--- src/rtl/paddsub_seq_16bit_if.sv ---
// Handshake and data bundle for the sequential lane-wise saturating add/sub unit.
// The master drives the request side; the slave returns status and results.
interface paddsub_seq_16bit_if #(
  parameter int WIDTH = 16,
  parameter int LANE  = 4
);
  logic                    start;
  logic                    is_sub;
  logic [WIDTH-1:0]        a_in;
  logic [WIDTH-1:0]        b_in;
  logic                    busy;
  logic                    done;
  logic [WIDTH-1:0]        sum_out;
  logic [WIDTH/LANE-1:0]   sat_mask;

  modport master (
    output start, is_sub, a_in, b_in,
    input  busy, done, sum_out, sat_mask
  );

  modport slave (
    input  start, is_sub, a_in, b_in,
    output busy, done, sum_out, sat_mask
  );
endinterface

--- src/rtl/paddsub_seq_16bit.sv ---
// Multi-cycle lane-wise saturating add/sub: one signed LANE-bit lane per clock,
// results clamped to the signed lane range, with a per-lane saturation mask.
module paddsub_seq_16bit #(
  parameter int WIDTH = 16,
  parameter int LANE  = 4
) (
  input  logic              clk,
  input  logic              rst,
  paddsub_seq_16bit_if.slave bus
);
  localparam int LANES = WIDTH / LANE;
  localparam int IDX_W = (LANES > 1) ? $clog2(LANES) : 1;
  localparam logic [IDX_W-1:0] LAST_IDX = IDX_W'(LANES - 1);

  typedef enum logic [1:0] {
    IDLE = 2'd0,
    CALC = 2'd1,
    DONE = 2'd2
  } state_t;

  state_t           state_reg, state_next;
  logic [IDX_W-1:0] idx_reg;
  logic [WIDTH-1:0] a_reg, b_reg, sum_reg;
  logic             sub_reg;
  logic [LANES-1:0] mask_reg;
  logic             load, step;

  // Every lane is evaluated from the latched operands; the index picks which one is committed.
  logic [WIDTH-1:0] lane_res;
  logic [LANES-1:0] lane_sat;

  generate
    for (genvar gi = 0; gi < LANES; gi++) begin : g_lane
      logic [LANE:0] ext_a, ext_b, r;
      assign ext_a = {a_reg[gi*LANE+LANE-1], a_reg[gi*LANE +: LANE]};
      assign ext_b = {b_reg[gi*LANE+LANE-1], b_reg[gi*LANE +: LANE]};
      assign r     = sub_reg ? (ext_a - ext_b) : (ext_a + ext_b);
      // The top two bits disagree exactly when r leaves the signed lane range; r[LANE] gives the sign.
      assign lane_sat[gi] = r[LANE] ^ r[LANE-1];
      assign lane_res[gi*LANE +: LANE] = lane_sat[gi] ? {r[LANE], {(LANE-1){~r[LANE]}}}
                                                      : r[LANE-1:0];
    end
  endgenerate

  always_comb begin
    state_next = state_reg;
    load       = 1'b0;
    step       = 1'b0;
    case (state_reg)
      IDLE: begin
        if (bus.start) begin
          load       = 1'b1;
          state_next = CALC;
        end
      end
      CALC: begin
        step = 1'b1;
        if (idx_reg == LAST_IDX) begin
          state_next = DONE;
        end
      end
      DONE:    state_next = IDLE;
      default: state_next = IDLE;
    endcase
  end

  always_ff @(posedge clk) begin
    if (rst) begin
      state_reg <= IDLE;
      idx_reg   <= '0;
      a_reg     <= '0;
      b_reg     <= '0;
      sub_reg   <= 1'b0;
      sum_reg   <= '0;
      mask_reg  <= '0;
    end else begin
      state_reg <= state_next;
      if (load) begin
        a_reg    <= bus.a_in;
        b_reg    <= bus.b_in;
        sub_reg  <= bus.is_sub;
        idx_reg  <= '0;
        sum_reg  <= '0;
        mask_reg <= '0;
      end
      if (step) begin
        sum_reg[idx_reg*LANE +: LANE] <= lane_res[idx_reg*LANE +: LANE];
        mask_reg[idx_reg]             <= lane_sat[idx_reg];
        if (idx_reg != LAST_IDX) begin
          idx_reg <= idx_reg + IDX_W'(1);
        end
      end
    end
  end

  assign bus.busy     = (state_reg != IDLE);
  assign bus.done     = (state_reg == DONE);
  assign bus.sum_out  = sum_reg;
  assign bus.sat_mask = mask_reg;
endmodule

--- src/flat_wrapper.sv ---
// flat-port wrapper written by rule: the top's interface ports become plain ports
module paddsub_seq_16bit_flat 
#(
  parameter int WIDTH = 16,
  parameter int LANE  = 4
)
  (clk, rst, bus_start, bus_is_sub, bus_a_in, bus_b_in, bus_busy, bus_done, bus_sum_out, bus_sat_mask);
  paddsub_seq_16bit_if #(.WIDTH(WIDTH), .LANE(LANE)) bus_i ();
  input  logic clk;
  input  logic rst;
  input wire logic [$bits(bus_i.start)-1:0] bus_start;
  input wire logic [$bits(bus_i.is_sub)-1:0] bus_is_sub;
  input wire logic [$bits(bus_i.a_in)-1:0] bus_a_in;
  input wire logic [$bits(bus_i.b_in)-1:0] bus_b_in;
  output wire logic [$bits(bus_i.busy)-1:0] bus_busy;
  output wire logic [$bits(bus_i.done)-1:0] bus_done;
  output wire logic [$bits(bus_i.sum_out)-1:0] bus_sum_out;
  output wire logic [$bits(bus_i.sat_mask)-1:0] bus_sat_mask;
  assign bus_i.start = bus_start;
  assign bus_i.is_sub = bus_is_sub;
  assign bus_i.a_in = bus_a_in;
  assign bus_i.b_in = bus_b_in;
  assign bus_busy = bus_i.busy;
  assign bus_done = bus_i.done;
  assign bus_sum_out = bus_i.sum_out;
  assign bus_sat_mask = bus_i.sat_mask;
  paddsub_seq_16bit #(.WIDTH(WIDTH), .LANE(LANE)) u_core (.clk(clk), .rst(rst), .bus(bus_i));
endmodule
--- config.mk ---
export PLATFORM = ihp-sg13g2
export DESIGN_NAME = paddsub_seq_16bit_flat
export DESIGN_NICKNAME = d
export VERILOG_FILES = /design/src/rtl/paddsub_seq_16bit_if.sv /design/src/rtl/paddsub_seq_16bit.sv /design/src/flat_wrapper.sv
export SDC_FILE = /design/constraint.sdc
export NUM_CORES = 1
export LEC_CHECK = 0
export BUFFER_PORTS_ARGS = -buffer_cell sg13g2_buf_1
export CAP_MARGIN = 20
export CORE_ASPECT_RATIO = 2
export CORE_UTILIZATION = 58
export DETAILED_ROUTE_END_ITERATION = 12
export PLACE_DENSITY = 0.91
export SYNTH_ARGS = -nofsm -noshare
export SYNTH_HDL_FRONTEND = slang
export SYNTH_SLANG_ARGS = --single-unit
--- constraint.sdc ---
create_clock -name clk -period 1.5 [get_ports clk]
set_input_delay 0.3 -clock clk [delete_from_list [all_inputs] [get_ports clk]]
set_output_delay 0.3 -clock clk [all_outputs]
set_load 0.02 [all_outputs]
--- ihp-sg13g2_excerpts/config.mk ---
# Excerpt of ihp-sg13g2/config.mk
# A value set with ?= is a default, which the design's own settings replace.
export DONT_USE_CELLS += \
sg13g2_lgcp_1 \
sg13g2_sighold \
sg13g2_slgcp_1 \
sg13g2_dfrbp_2
export CORE_MARGIN ?= 17.5
export PLACE_DENSITY ?= 0.65
export MIN_ROUTING_LAYER    ?= Metal2
export MAX_ROUTING_LAYER    ?= Metal5
--- ihp-sg13g2_excerpts/tech.lef ---
# Excerpt of ihp-sg13g2/lef/sg13g2_tech.lef
LAYER Metal1
  TYPE ROUTING ;
  DIRECTION HORIZONTAL ;
  PITCH 0.42 ;
  WIDTH 0.16 ;
END Metal1
LAYER Metal2
  TYPE ROUTING ;
  DIRECTION VERTICAL ;
  PITCH 0.48 ;
  WIDTH 0.20 ;
END Metal2
LAYER Metal3
  TYPE ROUTING ;
  DIRECTION HORIZONTAL ;
  PITCH 0.42 ;
  WIDTH 0.20 ;
END Metal3
LAYER Metal4
  TYPE ROUTING ;
  DIRECTION VERTICAL ;
  PITCH 0.48 ;
  WIDTH 0.20 ;
END Metal4
LAYER Metal5
  TYPE ROUTING ;
  DIRECTION HORIZONTAL ;
  PITCH 0.42 ;
  WIDTH 0.20 ;
END Metal5
# Excerpt of ihp-sg13g2/lef/sg13g2_stdcell.lef
SITE CoreSite
  CLASS CORE ;
  SIZE 0.48 BY 3.78 ;
END CoreSite
--- ihp-sg13g2_excerpts/setRC.tcl ---
# Excerpt of ihp-sg13g2/setRC.tcl
# kohm/um and pF/um, for estimates until the routed wires are extracted.
set_layer_rc -layer Metal2 -resistance 2.53519E-03 -capacitance 1.69121E-04
set_layer_rc -layer Metal3 -resistance 1.54329E-03 -capacitance 1.82832E-04
set_layer_rc -layer Metal4 -resistance 6.31424E-04 -capacitance 1.66454E-04
set_layer_rc -layer Metal5 -resistance 6.84051E-04 -capacitance 8.57431E-05
set_wire_rc -signal -resistance 2.07259E-03 -capacitance 1.73072E-04
set_wire_rc -clock -resistance 2.48603E-03 -capacitance 1.44812E-04
--- ihp-sg13g2_excerpts/cells.lib ---
/* Parts of the Liberty data used for synthesis and timing (excerpt, values as in the source). It
   holds, for a selection of cell families, the type with the most instances after synthesis of run
   1. It also covers part of the worst setup path after layout of run 1. Some of that path's arcs
   have their delay table, with only the index points near the path's slews and loads. Of an arc's
   conditions, only those that set its delay on the path are kept. Everything else is left out. */
/* ihp-sg13g2/lib/sg13g2_stdcell_typ_1p20V_25C.lib */
library (sg13g2_stdcell_typ_1p20V_25C) {
  delay_model : table_lookup;
  capacitive_load_unit (1,pf);
  leakage_power_unit : "1pW";
  time_unit : "1ns";
  voltage_unit : "1V";
  input_threshold_pct_fall : 50;
  input_threshold_pct_rise : 50;
  nom_temperature : 25;
  nom_voltage : 1.2;
  output_threshold_pct_fall : 50;
  output_threshold_pct_rise : 50;
  slew_lower_threshold_pct_fall : 20;
  slew_lower_threshold_pct_rise : 20;
  slew_upper_threshold_pct_fall : 80;
  slew_upper_threshold_pct_rise : 80;
  operating_conditions (sg13g2_stdcell_typ_1p20V_25C) {
    process : 1;
    temperature : 25;
    voltage : 1.2;
  }
  lu_table_template (TIMING_DELAY_7x7ds1) {
    variable_1 : input_net_transition;
    variable_2 : total_output_net_capacitance;
  }
  cell (sg13g2_a21oi_1) {
    area : 9.072;
    cell_leakage_power : 114.477;
    pin (Y) {
      direction : "output";
      function : "!((A1*A2)+B1)";
    }
    pin (A1) {
      direction : "input";
      capacitance : 0.00301392;
      rise_capacitance : 0.00298592;
      fall_capacitance : 0.00304192;
    }
    pin (A2) {
      direction : "input";
      capacitance : 0.00304949;
      rise_capacitance : 0.00309582;
      fall_capacitance : 0.00300316;
    }
    pin (B1) {
      direction : "input";
      capacitance : 0.00287829;
      rise_capacitance : 0.0029488;
      fall_capacitance : 0.00280779;
    }
  }
  cell (sg13g2_a22oi_1) {
    area : 10.8486;
    pin (Y) {
      direction : "output";
      function : "!((A1*A2)+(B1*B2))";
      timing () {
        related_pin : "A2";
        timing_sense : negative_unate;
        timing_type : combinational;
        when : "(A1 * B1)";
        cell_fall (TIMING_DELAY_7x7ds1) {
          index_1 ("0.0966, 0.174, 0.3294");
          index_2 ("0.001, 0.0234");
          values ( \
            "0.0785711, 0.180684", \
            "0.0991092, 0.213344", \
            "0.128457, 0.267354" \
          );
        }
      }
    }
    pin (A1) {
      direction : "input";
      capacitance : 0.00310361;
      rise_capacitance : 0.00308057;
      fall_capacitance : 0.00312665;
    }
    pin (A2) {
      direction : "input";
      capacitance : 0.00309569;
      rise_capacitance : 0.00314706;
      fall_capacitance : 0.00304433;
    }
    pin (B1) {
      direction : "input";
      capacitance : 0.00303787;
      rise_capacitance : 0.00317505;
      fall_capacitance : 0.0029007;
    }
    pin (B2) {
      direction : "input";
      capacitance : 0.00301539;
      rise_capacitance : 0.00307879;
      fall_capacitance : 0.002952;
    }
  }
  cell (sg13g2_buf_1) {
    area : 7.2576;
    cell_leakage_power : 110.317;
    pin (X) {
      direction : "output";
      function : "A";
    }
    pin (A) {
      direction : "input";
      capacitance : 0.00226339;
      rise_capacitance : 0.00229273;
      fall_capacitance : 0.00223405;
    }
  }
  cell (sg13g2_buf_8) {
    area : 23.5872;
    pin (X) {
      direction : "output";
      function : "A";
      timing () {
        related_pin : "A";
        timing_sense : positive_unate;
        timing_type : combinational;
        cell_fall (TIMING_DELAY_7x7ds1) {
          index_1 ("0.0186, 0.0966");
          index_2 ("0.001, 0.1872");
          values ( \
            "0.0630408, 0.128584", \
            "0.100198, 0.166951" \
          );
        }
      }
    }
    pin (A) {
      direction : "input";
      capacitance : 0.00856578;
      rise_capacitance : 0.00870885;
      fall_capacitance : 0.00842272;
    }
  }
  cell (sg13g2_dfrbpq_1) {
    area : 48.9888;
    cell_leakage_power : 510.516;
    pin (Q) {
      direction : "output";
      function : "IQ";
    }
    pin (CLK) {
      direction : "input";
      capacitance : 0.00276968;
      rise_capacitance : 0.00296935;
      fall_capacitance : 0.00253673;
    }
    pin (D) {
      direction : "input";
      capacitance : 0.00141962;
      rise_capacitance : 0.00140953;
      fall_capacitance : 0.00142972;
    }
    pin (RESET_B) {
      direction : "input";
      capacitance : 0.00508666;
      rise_capacitance : 0.00509659;
      fall_capacitance : 0.00507838;
    }
    ff (IQ,IQN) {
      clear : "RESET_B'";
      clocked_on : "CLK";
      next_state : "D";
    }
  }
  cell (sg13g2_dfrbpq_2) {
    area : 50.8032;
    pin (Q) {
      direction : "output";
      function : "IQ";
      timing () {
        related_pin : "CLK";
        timing_sense : non_unate;
        timing_type : rising_edge;
        cell_fall (TIMING_DELAY_7x7ds1) {
          index_1 ("0.0186, 0.0966");
          index_2 ("0.001, 0.0468, 0.078");
          values ( \
            "0.166796, 0.229169, 0.264228", \
            "0.204373, 0.266674, 0.301771" \
          );
        }
      }
    }
    pin (CLK) {
      direction : "input";
      capacitance : 0.00277906;
      rise_capacitance : 0.00297907;
      fall_capacitance : 0.00254571;
    }
    pin (D) {
      direction : "input";
      capacitance : 0.00142328;
      rise_capacitance : 0.00141333;
      fall_capacitance : 0.00143324;
    }
    pin (RESET_B) {
      direction : "input";
      capacitance : 0.00513072;
      rise_capacitance : 0.00514108;
      fall_capacitance : 0.00512209;
    }
    ff (IQ,IQN) {
      clear : "RESET_B'";
      clocked_on : "CLK";
      next_state : "D";
    }
  }
  cell (sg13g2_nand2_1) {
    area : 7.2576;
    cell_leakage_power : 81.2456;
    pin (Y) {
      direction : "output";
      function : "!(A*B)";
    }
    pin (A) {
      direction : "input";
      capacitance : 0.00288593;
      rise_capacitance : 0.00292764;
      fall_capacitance : 0.00284422;
    }
    pin (B) {
      direction : "input";
      capacitance : 0.00297812;
      rise_capacitance : 0.00309603;
      fall_capacitance : 0.0028602;
    }
  }
  cell (sg13g2_nand4_1) {
    area : 10.8864;
    pin (Y) {
      direction : "output";
      function : "!(A*B*C*D)";
      timing () {
        related_pin : "B";
        timing_sense : negative_unate;
        timing_type : combinational;
        cell_fall (TIMING_DELAY_7x7ds1) {
          index_1 ("0.0186, 0.0966, 0.174");
          index_2 ("0.001, 0.0234");
          values ( \
            "0.0712232, 0.249198", \
            "0.0971045, 0.281225", \
            "0.115536, 0.311595" \
          );
        }
      }
    }
    pin (A) {
      direction : "input";
      capacitance : 0.00287103;
      rise_capacitance : 0.00290247;
      fall_capacitance : 0.00283958;
    }
    pin (B) {
      direction : "input";
      capacitance : 0.00301034;
      rise_capacitance : 0.00310698;
      fall_capacitance : 0.00291369;
    }
    pin (C) {
      direction : "input";
      capacitance : 0.00302907;
      rise_capacitance : 0.00313842;
      fall_capacitance : 0.00291972;
    }
    pin (D) {
      direction : "input";
      capacitance : 0.00299934;
      rise_capacitance : 0.00312127;
      fall_capacitance : 0.00287742;
    }
  }
  cell (sg13g2_o21ai_1) {
    area : 9.072;
    cell_leakage_power : 126.64;
    pin (Y) {
      direction : "output";
      function : "!((A1+A2)*B1)";
      timing () {
        related_pin : "A2";
        timing_sense : negative_unate;
        timing_type : combinational;
        cell_rise (TIMING_DELAY_7x7ds1) {
          index_1 ("0.0186, 0.0966, 0.174");
          index_2 ("0.001, 0.0234");
          values ( \
            "0.0584838, 0.216364", \
            "0.0878974, 0.251992", \
            "0.108542, 0.286795" \
          );
        }
      }
    }
    pin (A1) {
      direction : "input";
      capacitance : 0.00337155;
      rise_capacitance : 0.00346418;
      fall_capacitance : 0.00327892;
    }
    pin (A2) {
      direction : "input";
      capacitance : 0.0033406;
      rise_capacitance : 0.00352754;
      fall_capacitance : 0.00315366;
    }
    pin (B1) {
      direction : "input";
      capacitance : 0.00320963;
      rise_capacitance : 0.00329962;
      fall_capacitance : 0.00311964;
    }
  }
}
# [Cells and area after synthesis of run 1, for the excerpt's cell types]
[synth_cells_by_type] cell="nand2_1" n=98 area_um2=711.2
[synth_cells_by_type] cell="a21oi_1" n=62 area_um2=562.5
[synth_cells_by_type] cell="dfrbpq_1" n=57 area_um2=2792.4
[synth_cells_by_type] cell="buf_1" n=28 area_um2=203.2
[synth_cells_by_type] cell="o21ai_1" n=24 area_um2=217.7
[synth_cells_by_type] cell="a22oi_1" n=8 area_um2=86.8
[synth_cells_by_type] cell="nand4_1" n=5 area_um2=54.4
[synth_cells_by_type] cell="buf_8" n=3 area_um2=70.8
[synth_cells_by_type] cell="types not in the excerpt (27)" n=191 area_um2=2095.6
[synth_cells_by_type] cell="total" n=476 area_um2=6794.6

# [Cell delays on the worst setup path of the routed design of run 1]
# Extracted parasitics: loads include the wires, and delays are computed at the effective capacitance, not at the whole load.
[layout_path_start] path_type="register to register" launch_clk_at_ns=0.2859
[layout_arcs] cell="dfrbpq_2" pins="CLK -> Q" edges="rise -> fall" wire_delay_in_ns=0.0000 input_transition_ns=0.0257 fanout=6 load_cap_pF=0.0290 arc_delay_ns=0.2082
[layout_arcs] cell="buf_8" pins="A -> X" edges="fall -> fall" wire_delay_in_ns=0.0001 input_transition_ns=0.0567 fanout=5 load_cap_pF=0.0275 arc_delay_ns=0.0905
[layout_arcs] cell="buf_8" pins="A -> X" edges="fall -> fall" wire_delay_in_ns=0.0003 input_transition_ns=0.0265 fanout=8 load_cap_pF=0.0449 arc_delay_ns=0.0818
[layout_arcs] cell="o21ai_1" pins="A2 -> Y" edges="fall -> rise" wire_delay_in_ns=0.0014 input_transition_ns=0.0315 fanout=2 load_cap_pF=0.0158 arc_delay_ns=0.1681
[layout_arcs] cell="a22oi_1" pins="A2 -> Y" edges="rise -> fall" wire_delay_in_ns=0.0002 input_transition_ns=0.1872 fanout=1 load_cap_pF=0.0102 arc_delay_ns=0.1495
[layout_arcs] cell="o21ai_1" pins="A2 -> Y" edges="fall -> rise" wire_delay_in_ns=0.0002 input_transition_ns=0.0985 fanout=1 load_cap_pF=0.0059 arc_delay_ns=0.1240
[layout_arcs] cell="nand4_1" pins="B -> Y" edges="rise -> fall" wire_delay_in_ns=0.0001 input_transition_ns=0.1007 fanout=2 load_cap_pF=0.0093 arc_delay_ns=0.1668
[layout_arcs] cell="buf_1" pins="A -> X" edges="fall -> fall" wire_delay_in_ns=0.0001 input_transition_ns=0.1488 fanout=2 load_cap_pF=0.0107 arc_delay_ns=0.1239
[layout_arcs] cell="a21oi_1" pins="A1 -> Y" edges="fall -> rise" wire_delay_in_ns=0.0000 input_transition_ns=0.0450 fanout=2 load_cap_pF=0.0093 arc_delay_ns=0.1052
[layout_arcs] cell="a221oi_1" pins="B2 -> Y" edges="rise -> fall" wire_delay_in_ns=0.0001 input_transition_ns=0.1289 fanout=1 load_cap_pF=0.0063 arc_delay_ns=0.1137
[layout_path_end] t_arrival_ns=1.6202 t_required_ns=1.6477 slack_ns=0.0274

==> flow_metrics.env, run 1 <==
export IMPL_die_area_sq_um=21000
export IMPL_cts_buffers=17
export IMPL_nWellTaps=0
export IMPL_min_to="u_core.b_reg[4]$_SDFFE_PP0P_"
export IMPL_synth_cells=476
export IMPL_cp_max_fo=8
export IMPL_port_buffers=57
export IMPL_peakVddDrop_mv=9.29
export IMPL_cp_slowest_cell="dfrbpq_2"
export IMPL_coreArea_sq_um=11500
export IMPL_worst_path_largest_cell_delay_ns=0.21
export IMPL_yosys_warnings=1
export IMPL_reg2reg_depth=9
export IMPL_seq_area_frac_synth_pct=41.1
export IMPL_ys_seq_elements=57
export IMPL_clkTransAtPathRegs_ns=0.03
export IMPL_fin_crit_sh_pct=98.2
export IMPL_synthTopCellsByArea="dfrbpq_1 (41%), nand2_1 (10%), a21oi_1 (8.3%)"
export IMPL_antenna_found_initial=0
export IMPL_netlist_area_sq_um=6790
export IMPL_grt_max_degree=17
export IMPL_path_cells="buf_8 -> buf_8 -> o21ai_1 -> a22oi_1 -> o21ai_1 -> nand4_1 -> buf_1 -> a21oi_1 -> a221oi_1"
export IMPL_worstPathRequired_ns=1.65
export IMPL_die_h_um=188
export IMPL_drive_gt1_share_pct=6.33
export IMPL_die_width_um=112
export IMPL_finalClockSkew_ns=0.00844
export IMPL_nets=647
export IMPL_htree_levels=4
export IMPL_hold_start="bus_b_in[4]"
export IMPL_fmax_mhz=679
export IMPL_ios=58
export IMPL_worst_slew_pin_slew_ns=0.335
export IMPL_syn_to_final_growth_pct=23.3
export IMPL_cts_buffer_depth=2
export IMPL_drtPass1Iterations=4
export IMPL_cp_end_kind="flip-flop"
export IMPL_post_route_util_pct=73.1
export IMPL_clock_sinks=57
export IMPL_relSlewSlack_pct=86.6
export IMPL_r2r_end="u_core.bus.sum_out[1]$_SDFF_PP0_"
export IMPL_num_vias=3688
export IMPL_period_needed_ns=1.47
export IMPL_place_gp_congestion=0.506
export IMPL_drv_fanout=1
export IMPL_grt_pass1_vias=3504
export IMPL_ys_flop_type="dfrbpq_1"
export IMPL_clkLatencyLatePin_ns=0.29
export IMPL_post_synth_top_area_cell="dfrbpq_1"
export IMPL_antenna_cells=0
export IMPL_finalHoldViolCount=0
export IMPL_r2r_start="u_core.sub_reg$_SDFFE_PP0P_"
export IMPL_synth_top_cell_area_share_pct=41.1
export IMPL_maxSlewViolCount=0
export IMPL_rows=40
export IMPL_violations="max-fanout violations"
export IMPL_stdcell_area_sq_um=8380
export IMPL_dp_hpwl_um=9720
export IMPL_vias_per_cell=5.99
export IMPL_cp_top_family="compound AO/OA/AOI/OAI gates"
export IMPL_r2r_slack_ns=0.03
export IMPL_yosys_top_cells_count="nand2_1 (98), a21oi_1 (62), dfrbpq_1 (57)"
export IMPL_placed_cell_area_sq_um=7500
export IMPL_start_util_pct=59.3
export IMPL_hold_path_class="input port to flip-flop"
export IMPL_cts_tree="built"
export IMPL_track_usage_pct=9.12
export IMPL_powerDensity_nw_per_um2=589
export IMPL_wl_um=13200
export IMPL_p_leak_uw=0.251
export IMPL_max_cap_viol_count=0
export IMPL_whs_path_depth=3
export IMPL_cp_num_buf_inv=3
export IMPL_overflow=0
export IMPL_drc=0
export IMPL_worstSetupPathType="flip-flop to flip-flop"
export IMPL_ant_nets=0
export IMPL_path_depth=9
export IMPL_arrival_ns=1.62
export IMPL_status="complete, but fails checks"
export IMPL_rsz0062_at_grt="true"
export IMPL_finalSetupViolations=0
export IMPL_synth_cell_types=35
export IMPL_startpoint_type="flip-flop"
export IMPL_cts_hold_buffers=0
export IMPL_postSynthAreaPerCell_sq_um=14.3
export IMPL_drt_initial_drc_count=336
export IMPL_grt_pass1_wl_um=21400
export IMPL_cts_root_buffer="buf_8"
export IMPL_drt_wirelength_per_cell_um=21.5
export IMPL_synth_most_common_cell="nand2_1"
per-layer routing:
metal,share of wire [%],GRT usage [%],routed length [um],up-vias
Metal1,-,-,-,1894
Metal2,56,26.0,7460,1619
Metal3,36,11.4,4790,175
Metal4,7.4,0.801,972,0
Metal5,0,0,0,-
report_power, final:
part | internal (uW) | switching, uW | total (uW)
Sequential | 2150 | 56.0 | 2200
Clock | 1610 | 579 | 2190
Combinational | 226 | 321 | 546
Total | 3980 | 956 | 4930
cell families (layout without fill, tap and decap cells):
| group | count (synthesis) | after routing | share of synthesized area [%] |
|---|---|---|---|
| xor gates and xnor gates | 30 | 30 | 6.41 |
| muxes | 3 | 3 | 0.801 |
| buffers and inverters | 57 | 141 | 7.48 |
| AOI/OAI and AO/OA | 119 | 119 | 17.9 |
| other | 1 | 57 | 0.107 |
| and+or+nand+nor | 209 | 209 | 26.2 |
| DFF | 57 | 57 | 41.1 |
per-stage QoR:
stage	TNS, ns	power, uW	hold WS, ns	std cells	worst slack, ns
2_1_floorplan	0	2610	0.288	532	0.202
3_3_place_gp	0	2700	0.276	584	0.125
3_5_place_dp	0	2720	0.280	584	0.0595
4_1_cts	0	4930	0.156	610	0.00185
5_1_grt	-0.0134	5090	0.141	616	-0.0107
6_report	0	4930	0.168	616	0.0274
worst max path at each step:
stage / end / start
CTS: u_core.bus.sum_out[1]$_SDFF_PP0_ / u_core.sub_reg$_SDFFE_PP0P_
global route: u_core.bus.sum_out[5]$_SDFF_PP0_ / u_core.sub_reg$_SDFFE_PP0P_
global placement: u_core.bus.sum_out[9]$_SDFF_PP0_ / u_core.sub_reg$_SDFFE_PP0P_
finish: u_core.bus.sum_out[1]$_SDFF_PP0_ / u_core.sub_reg$_SDFFE_PP0P_
floorplan: u_core.bus.sat_mask[3]$_SDFF_PP0_ / u_core.sub_reg$_SDFFE_PP0P_
detailed placement: u_core.bus.sum_out[1]$_SDFF_PP0_ / u_core.sub_reg$_SDFFE_PP0P_
cell usage in the layout, fill, tap and decap left out, drive strengths merged:
| cell | synthesis | final |
|---|---|---|
| nand3 | 11 | 11 |
| or2 | 9 | 9 |
| nand2 | 101 | 101 |
| inv | 15 | 22 |
| nand3b | 2 | 2 |
| nor4 | 5 | 5 |
| nand4 | 5 | 5 |
| a22oi | 8 | 8 |
| o21ai | 24 | 24 |
| and2 | 5 | 5 |
| or3 | 3 | 3 |
| nor3 | 18 | 18 |
| xnor2 | 22 | 22 |
| nor2 | 23 | 23 |
| and3 | 4 | 4 |
| a21o | 6 | 6 |
| dfrbpq | 57 | 57 |
| and4 | 3 | 3 |
| a21oi | 64 | 64 |
| nand2b | 8 | 8 |
| mux2 | 3 | 3 |
| tiehi | 1 | 57 |
| xor2 | 8 | 8 |
| nor2b | 12 | 12 |
| a221oi | 17 | 17 |
| buf | 42 | 119 |
final cells by class:
| class | count | area [sq um] |
|---|---|---|
| inverter | 15 | 87.1 |
| clock buffer | 17 | 749 |
| clock inverter | 7 | 38.1 |
| multi-input combinational | 361 | 3490 |
| timing repair buffer | 102 | 798 |
| tie | 57 | 414 |
| sequential | 57 | 2800 |
| fill | 498 | 3090 |
worst register-to-register path: stages (launching register included):
cell and delay, ns:
dfrbpq_2 0.21, buf_8 0.09, buf_8 0.08, o21ai_1 0.17
a22oi_1 0.15, o21ai_1 0.12, nand4_1 0.17, buf_1 0.12
a21oi_1 0.11, a221oi_1 0.11
what timing repair did:
action,4_1_cts,5_1_grt
gates resized for setup,1,5
setup endpoints to repair,2,16
gates cloned,0,0
pin swaps,5,7
setup buffers,2,6
Power figures use the tool's default switching activity.
==> inputs of run 2 (changes only) <==
--- a/config.mk
+++ b/config.mk
@@ -7,7 +7,7 @@
 export LEC_CHECK = 0
 export BUFFER_PORTS_ARGS = -buffer_cell sg13g2_buf_1
 export CAP_MARGIN = 20
-export CORE_ASPECT_RATIO = 2
+export CORE_ASPECT_RATIO = 0.75
 export CORE_UTILIZATION = 58
 export DETAILED_ROUTE_END_ITERATION = 12
 export PLACE_DENSITY = 0.91
==> run 2 against run 1 <==
  * The flow still finishes with violations (max-fanout violations)
  * Critical path depth unchanged
  * Power decreased by 18%
  * Global-route usage decreased by 0.10 points
  * Sequential cell count unchanged
  * Largest cell class unchanged
==> flow_metrics.env, run 2 (synthesis results as in run 1) <==
export IMPL_p_comb_share_pct=13.6
export IMPL_cts_buffer_depth=2
export IMPL_grt_max_degree=17
export IMPL_p_seq_share_pct=54.7
export IMPL_powerDensity_nw_per_um2=503
export IMPL_switching_share_pct=20.9
export IMPL_post_route_util_pct=70.9
export IMPL_max_cap_viol_count=0
export IMPL_layout_common_cells="nand2_1 (97), buf_1 (88), a21oi_1 (61)"
export IMPL_ios=58
export IMPL_startpoint_type="flip-flop"
export IMPL_cp_end_kind="flip-flop"
export IMPL_hold_path_class="input port to flip-flop"
export IMPL_power_uw=4020
export IMPL_track_usage_pct=9.02
export IMPL_worst_slew_pin_slew_ns=0.337
export IMPL_finalHoldViolCount=0
export IMPL_rows=24
export IMPL_die_h_um=129
export IMPL_die_width_um=160
export IMPL_cts_tree="built"
export IMPL_fmax_mhz=678
export IMPL_multi_input_area_sq_um=3510
export IMPL_grt_pass1_vias=3663
export IMPL_p_leak_uw=0.252
export IMPL_period_needed_ns=1.48
export IMPL_place_gp_congestion=0.500
export IMPL_vias_per_cell=5.97
export IMPL_dp_hpwl_um=10200
export IMPL_fin_tns_setup_ns=0
export IMPL_final_seq_area_sq_um=2790
export IMPL_cts_root_buffer="buf_4"
export IMPL_grt_pass1_wl_um=21500
export IMPL_violations="max-fanout violations"
export IMPL_start_util_pct=60.2
export IMPL_arrival_ns=1.66
export IMPL_drtPass1Iterations=4
export IMPL_ant_nets=0
export IMPL_worstPathRequired_ns=1.69
export IMPL_drt_initial_drc_count=240
export IMPL_relSlewSlack_pct=86.6
export IMPL_htree_levels=4
export IMPL_cts_buffers=17
export IMPL_cp_max_fo=7
export IMPL_clkLatencyLatePin_ns=0.33
export IMPL_drive_gt1_share_pct=6.86
export IMPL_peakVddDrop_mv=6.41
export IMPL_nets=643
export IMPL_clock_sinks=57
export IMPL_num_vias=3656
export IMPL_clkTransAtPathRegs_ns=0.03
export IMPL_finalSetupViolations=0
export IMPL_syn_to_final_growth_pct=17.6
export IMPL_port_buffers=57
export IMPL_fin_crit_sh_pct=98.4
export IMPL_drt_wirelength_per_cell_um=21.6
export IMPL_antenna_cells=0
export IMPL_layout_commonest_cell="nand2_1"
export IMPL_coreArea_sq_um=11300
export IMPL_power_switching_uw=841
export IMPL_drc=0
export IMPL_maxSlewViolCount=0
export IMPL_finalClockSkew_ns=0.00363
export IMPL_status="complete, but fails checks"
export IMPL_rsz0062_at_grt="true"
export IMPL_die_area_sq_um=20600
export IMPL_drv_fanout=1
export IMPL_antenna_found_initial=0
export IMPL_nWellTaps=0
export IMPL_power_frac_clock_pct=31.7
export IMPL_wl_um=13200
export IMPL_overflow=0
export IMPL_worstSetupPathType="flip-flop to flip-flop"
export IMPL_fillCellCount=511
export IMPL_power_internal_uw=3180
[run 2: worst max-delay path, stage by stage, from the launching register on]
cell,delay [ns]
dfrbpq_2,0.23
buf_2,0.14
o21ai_1,0.10
a22oi_1,0.17
nand4_1,0.17
nand4_1,0.09
buf_2,0.11
a21oi_1,0.08
or2_1,0.12
a221oi_1,0.12
[run 2: per-layer routing]
layer	part of all wire, %	routed length (um)	vias up	global-route usage [%]
Metal5	0.54	71	-	0
Metal4	5.0	658	8	0.116
Metal3	44	5790	133	14.4
Metal2	51	6710	1636	22.8
Metal1	-	-	1879	-
[run 2: cell type report]
class	instances	area share [%]
clock buffers	17	4.90
multi-input cells	361	43.9
inverters	15	1.09
flip-flops and latches	57	35.0
clock inverters	7	0.477
repair buffers	98	9.49
tie cells	57	5.18
[run 2: metrics by stage]
step / hold slack, ns / cells / cell area [sq um] / setup WS (ns)
after detailed placement: 0.282 / 584 / 7500 / -0.00313
after CTS: 0.127 / 609 / 7940 / 0.0000751
final: 0.137 / 612 / 7990 / 0.0246
after global placement: 0.278 / 584 / 7500 / 0.0506
after global routing: 0.120 / 612 / 7990 / -0.0811
after floorplan: 0.288 / 532 / 7200 / 0.202
[run 2: power by group through the flow]
stage / clock network [uW] / registers (uW) / logic (uW)
2_1_floorplan: 0 / 2190 / 419
3_3_place_gp: 0 / 2210 / 492
3_5_place_dp: 0 / 2220 / 514
4_1_cts: 1290 / 2200 / 522
5_1_grt: 1360 / 2210 / 604
6_report: 1280 / 2200 / 546
[run 2: final timing paths]
check	start	endpoint	slack, ns	cells after the start
max	u_core.sub_reg$_SDFFE_PP0P_	u_core.bus.sum_out[1]$_SDFF_PP0_	0.02	9
min	bus_a_in[2]	u_core.a_reg[2]$_SDFFE_PP0P_	0.14	3
max reg2reg	u_core.sub_reg$_SDFFE_PP0P_	u_core.bus.sum_out[1]$_SDFF_PP0_	0.02	9
min reg2reg	u_core.bus.sat_mask[2]$_SDFF_PP0_	u_core.bus.sat_mask[2]$_SDFF_PP0_	0.28	2
[run 2: repair_timing]
item / CTS / global route
endpoints found under the setup margin: 1 / 16
hold buffers: 0 / 0
setup buffers: 1 / 3
pin swaps: 1 / 5
gates resized for setup: 0 / 8
==> inputs of run 3 (changes only) <==
--- a/config.mk
+++ b/config.mk
@@ -10,6 +10,7 @@
 export CORE_ASPECT_RATIO = 0.75
 export CORE_UTILIZATION = 58
 export DETAILED_ROUTE_END_ITERATION = 12
+export MAX_ROUTING_LAYER = Metal4
 export PLACE_DENSITY = 0.91
 export SYNTH_ARGS = -nofsm -noshare
 export SYNTH_HDL_FRONTEND = slang
==> run 3 against run 2 <==
  * The flow still finishes with violations (max-fanout violations)
  * Die area did not move
  * Highest routed layer is now Metal4
  * Design area unchanged
  * Clock power hardly changed
  * Combinational power hardly changed
  * Via count unchanged
  * Final cell count unchanged
  * Clock skew about the same
  * Sequential share of layout area unchanged
  * Power hardly changed
==> flow_metrics.env, run 3 (synthesis results as in run 1) <==
export IMPL_start_util_pct=60.2
export IMPL_fin_crit_sh_pct=99.9
export IMPL_drt_initial_drc_count=255
export IMPL_dp_hpwl_um=10200
export IMPL_wl_um=13200
export IMPL_startpoint_type="flip-flop"
export IMPL_finalClockSkew_ns=0.00356
export IMPL_r2r_start="u_core.sub_reg$_SDFFE_PP0P_"
export IMPL_finalSetupViolations=0
export IMPL_cts_tree="built"
export IMPL_p_comb_share_pct=13.6
export IMPL_drv_fanout=1
export IMPL_layout_common_cells="nand2_1 (97), buf_1 (88), a21oi_1 (61)"
export IMPL_antenna_cells=0
export IMPL_p_seq_share_pct=54.7
export IMPL_power_internal_uw=3180
export IMPL_cts_buffer_depth=2
export IMPL_syn_to_final_growth_pct=17.6
export IMPL_cts_hold_buffers=0
export IMPL_fin_ws_ns=0.00157
export IMPL_grt_max_degree=17
export IMPL_hold_path_class="input port to flip-flop"
export IMPL_nets=643
export IMPL_critPathCapture="u_core.bus.sum_out[1]$_SDFF_PP0_"
export IMPL_clkTransAtPathRegs_ns=0.03
export IMPL_die_area_sq_um=20600
export IMPL_arrival_ns=1.69
export IMPL_powerDensity_nw_per_um2=503
export IMPL_coreArea_sq_um=11300
export IMPL_maxSlewViolCount=0
export IMPL_post_route_util_pct=70.9
export IMPL_cts_root_buffer="buf_4"
export IMPL_cts_buffers=17
export IMPL_antenna_found_initial=0
export IMPL_fillCellCount=511
export IMPL_drc=0
export IMPL_fmax_mhz=667
export IMPL_die_width_um=160
export IMPL_layout_commonest_cell="nand2_1"
export IMPL_rows=24
export IMPL_reg2reg_depth=9
export IMPL_power_switching_uw=841
export IMPL_power_frac_clock_pct=31.7
export IMPL_cp_max_fo=7
export IMPL_overflow=0
export IMPL_grt_pass1_wl_um=21500
export IMPL_clkLatencyLatePin_ns=0.33
export IMPL_clock_sinks=57
export IMPL_max_cap_viol_count=0
export IMPL_finalHoldViolCount=0
export IMPL_drtPass1Iterations=5
export IMPL_drive_gt1_share_pct=6.86
export IMPL_switching_share_pct=20.9
export IMPL_vias_per_cell=5.97
export IMPL_critPathLaunch="u_core.sub_reg$_SDFFE_PP0P_"
export IMPL_pre_cts_slack_ns=-0.00313
export IMPL_period_needed_ns=1.50
export IMPL_violations="max-fanout violations"
export IMPL_drt_wirelength_per_cell_um=21.6
export IMPL_relSlewSlack_pct=86.9
export IMPL_num_vias=3656
export IMPL_r2r_end="u_core.bus.sum_out[1]$_SDFF_PP0_"
export IMPL_worst_slew_pin_slew_ns=0.329
export IMPL_ant_nets=0
export IMPL_worstSetupPathType="flip-flop to flip-flop"
export IMPL_final_seq_area_sq_um=2790
export IMPL_port_buffers=57
export IMPL_cp_end_kind="flip-flop"
export IMPL_worstPathRequired_ns=1.69
export IMPL_nWellTaps=0
export IMPL_p_leak_uw=0.252
export IMPL_multi_input_area_sq_um=3510
export IMPL_status="complete, but fails checks"
export IMPL_r2r_slack_ns=0.002
export IMPL_grt_pass1_vias=3667
export IMPL_die_h_um=129
export IMPL_htree_levels=4
export IMPL_ios=58
export IMPL_place_gp_congestion=0.619
export IMPL_peakVddDrop_mv=6.38
export IMPL_track_usage_pct=12.7
## run 3: through the flow
stage          instances  total power (uW)  instance area [sq um]  setup TNS [ns]  hold slack [ns]
6_report             612              4020                   7990               0            0.136
2_1_floorplan        532              2610                   7200               0            0.288
3_5_place_dp         584              2730                   7500        -0.00313            0.282
4_1_cts              609              4010                   7940               0            0.127
3_3_place_gp         584              2700                   7500               0            0.278
5_1_grt              612              4170                   7990          -0.173            0.120
## run 3: how the worst min path moves through the flow
| stage | slack (ns) | endpoint | from | cells after the start |
|---|---|---|---|---|
| after floorplan | 0.29 | u_core.b_reg[14]$_SDFFE_PP0P_ | u_core.b_reg[14]$_SDFFE_PP0P_ | 2 |
| after global placement | 0.28 | u_core.bus.sat_mask[2]$_SDFF_PP0_ | u_core.bus.sat_mask[2]$_SDFF_PP0_ | 2 |
| after detailed placement | 0.28 | u_core.bus.sat_mask[2]$_SDFF_PP0_ | u_core.bus.sat_mask[2]$_SDFF_PP0_ | 2 |
| after CTS | 0.13 | u_core.a_reg[2]$_SDFFE_PP0P_ | bus_a_in[2] | 3 |
| after global routing | 0.12 | u_core.a_reg[8]$_SDFFE_PP0P_ | bus_a_in[8] | 3 |
| final | 0.14 | u_core.a_reg[2]$_SDFFE_PP0P_ | bus_a_in[2] | 3 |
## run 3: repair_timing
| action | 4_1_cts | 5_1_grt |
|---|---|---|
| setup buffers | 1 | 3 |
| pin swaps | 1 | 3 |
| endpoints found under the hold margin | 0 | 0 |
| resized for setup | 0 | 8 |
| endpoints found under the setup margin | 1 | 16 |
## run 3: layout make-up
type                            instances  area share, %
Clock inverter                          7          0.477
Timing Repair Buffer                   98           9.49
Inverter                               15           1.09
Clock buffer                           17           4.90
Tie cell                               57           5.18
Multi-Input combinational cell        361           43.9
Sequential cell                        57           35.0
## run 3: power by group through the flow
stage / sequential (uW) / clock (uW) / combinational [uW]
after CTS: 2200 / 1290 / 522
final: 2200 / 1280 / 547
after floorplan: 2190 / 0 / 419
after detailed placement: 2220 / 0 / 514
after global placement: 2210 / 0 / 492
after global routing: 2210 / 1360 / 605
## run 3: worst max-delay path: stages, from the launching register on
cell and delay, ns:
dfrbpq_2 0.23, buf_2 0.14, o21ai_1 0.11, a22oi_1 0.19, nand4_1 0.18, nand4_1 0.09, buf_2 0.11, a21oi_1 0.07
or2_1 0.12, a221oi_1 0.12
## run 3: metal layers
layer   vias up  GRT usage [%]  wire length [um]
Metal1     1879              -                 -
Metal2     1644           22.9              6760
Metal3      133           14.3              5850
Metal4        0          0.139               629
Metal5        -              -                 0
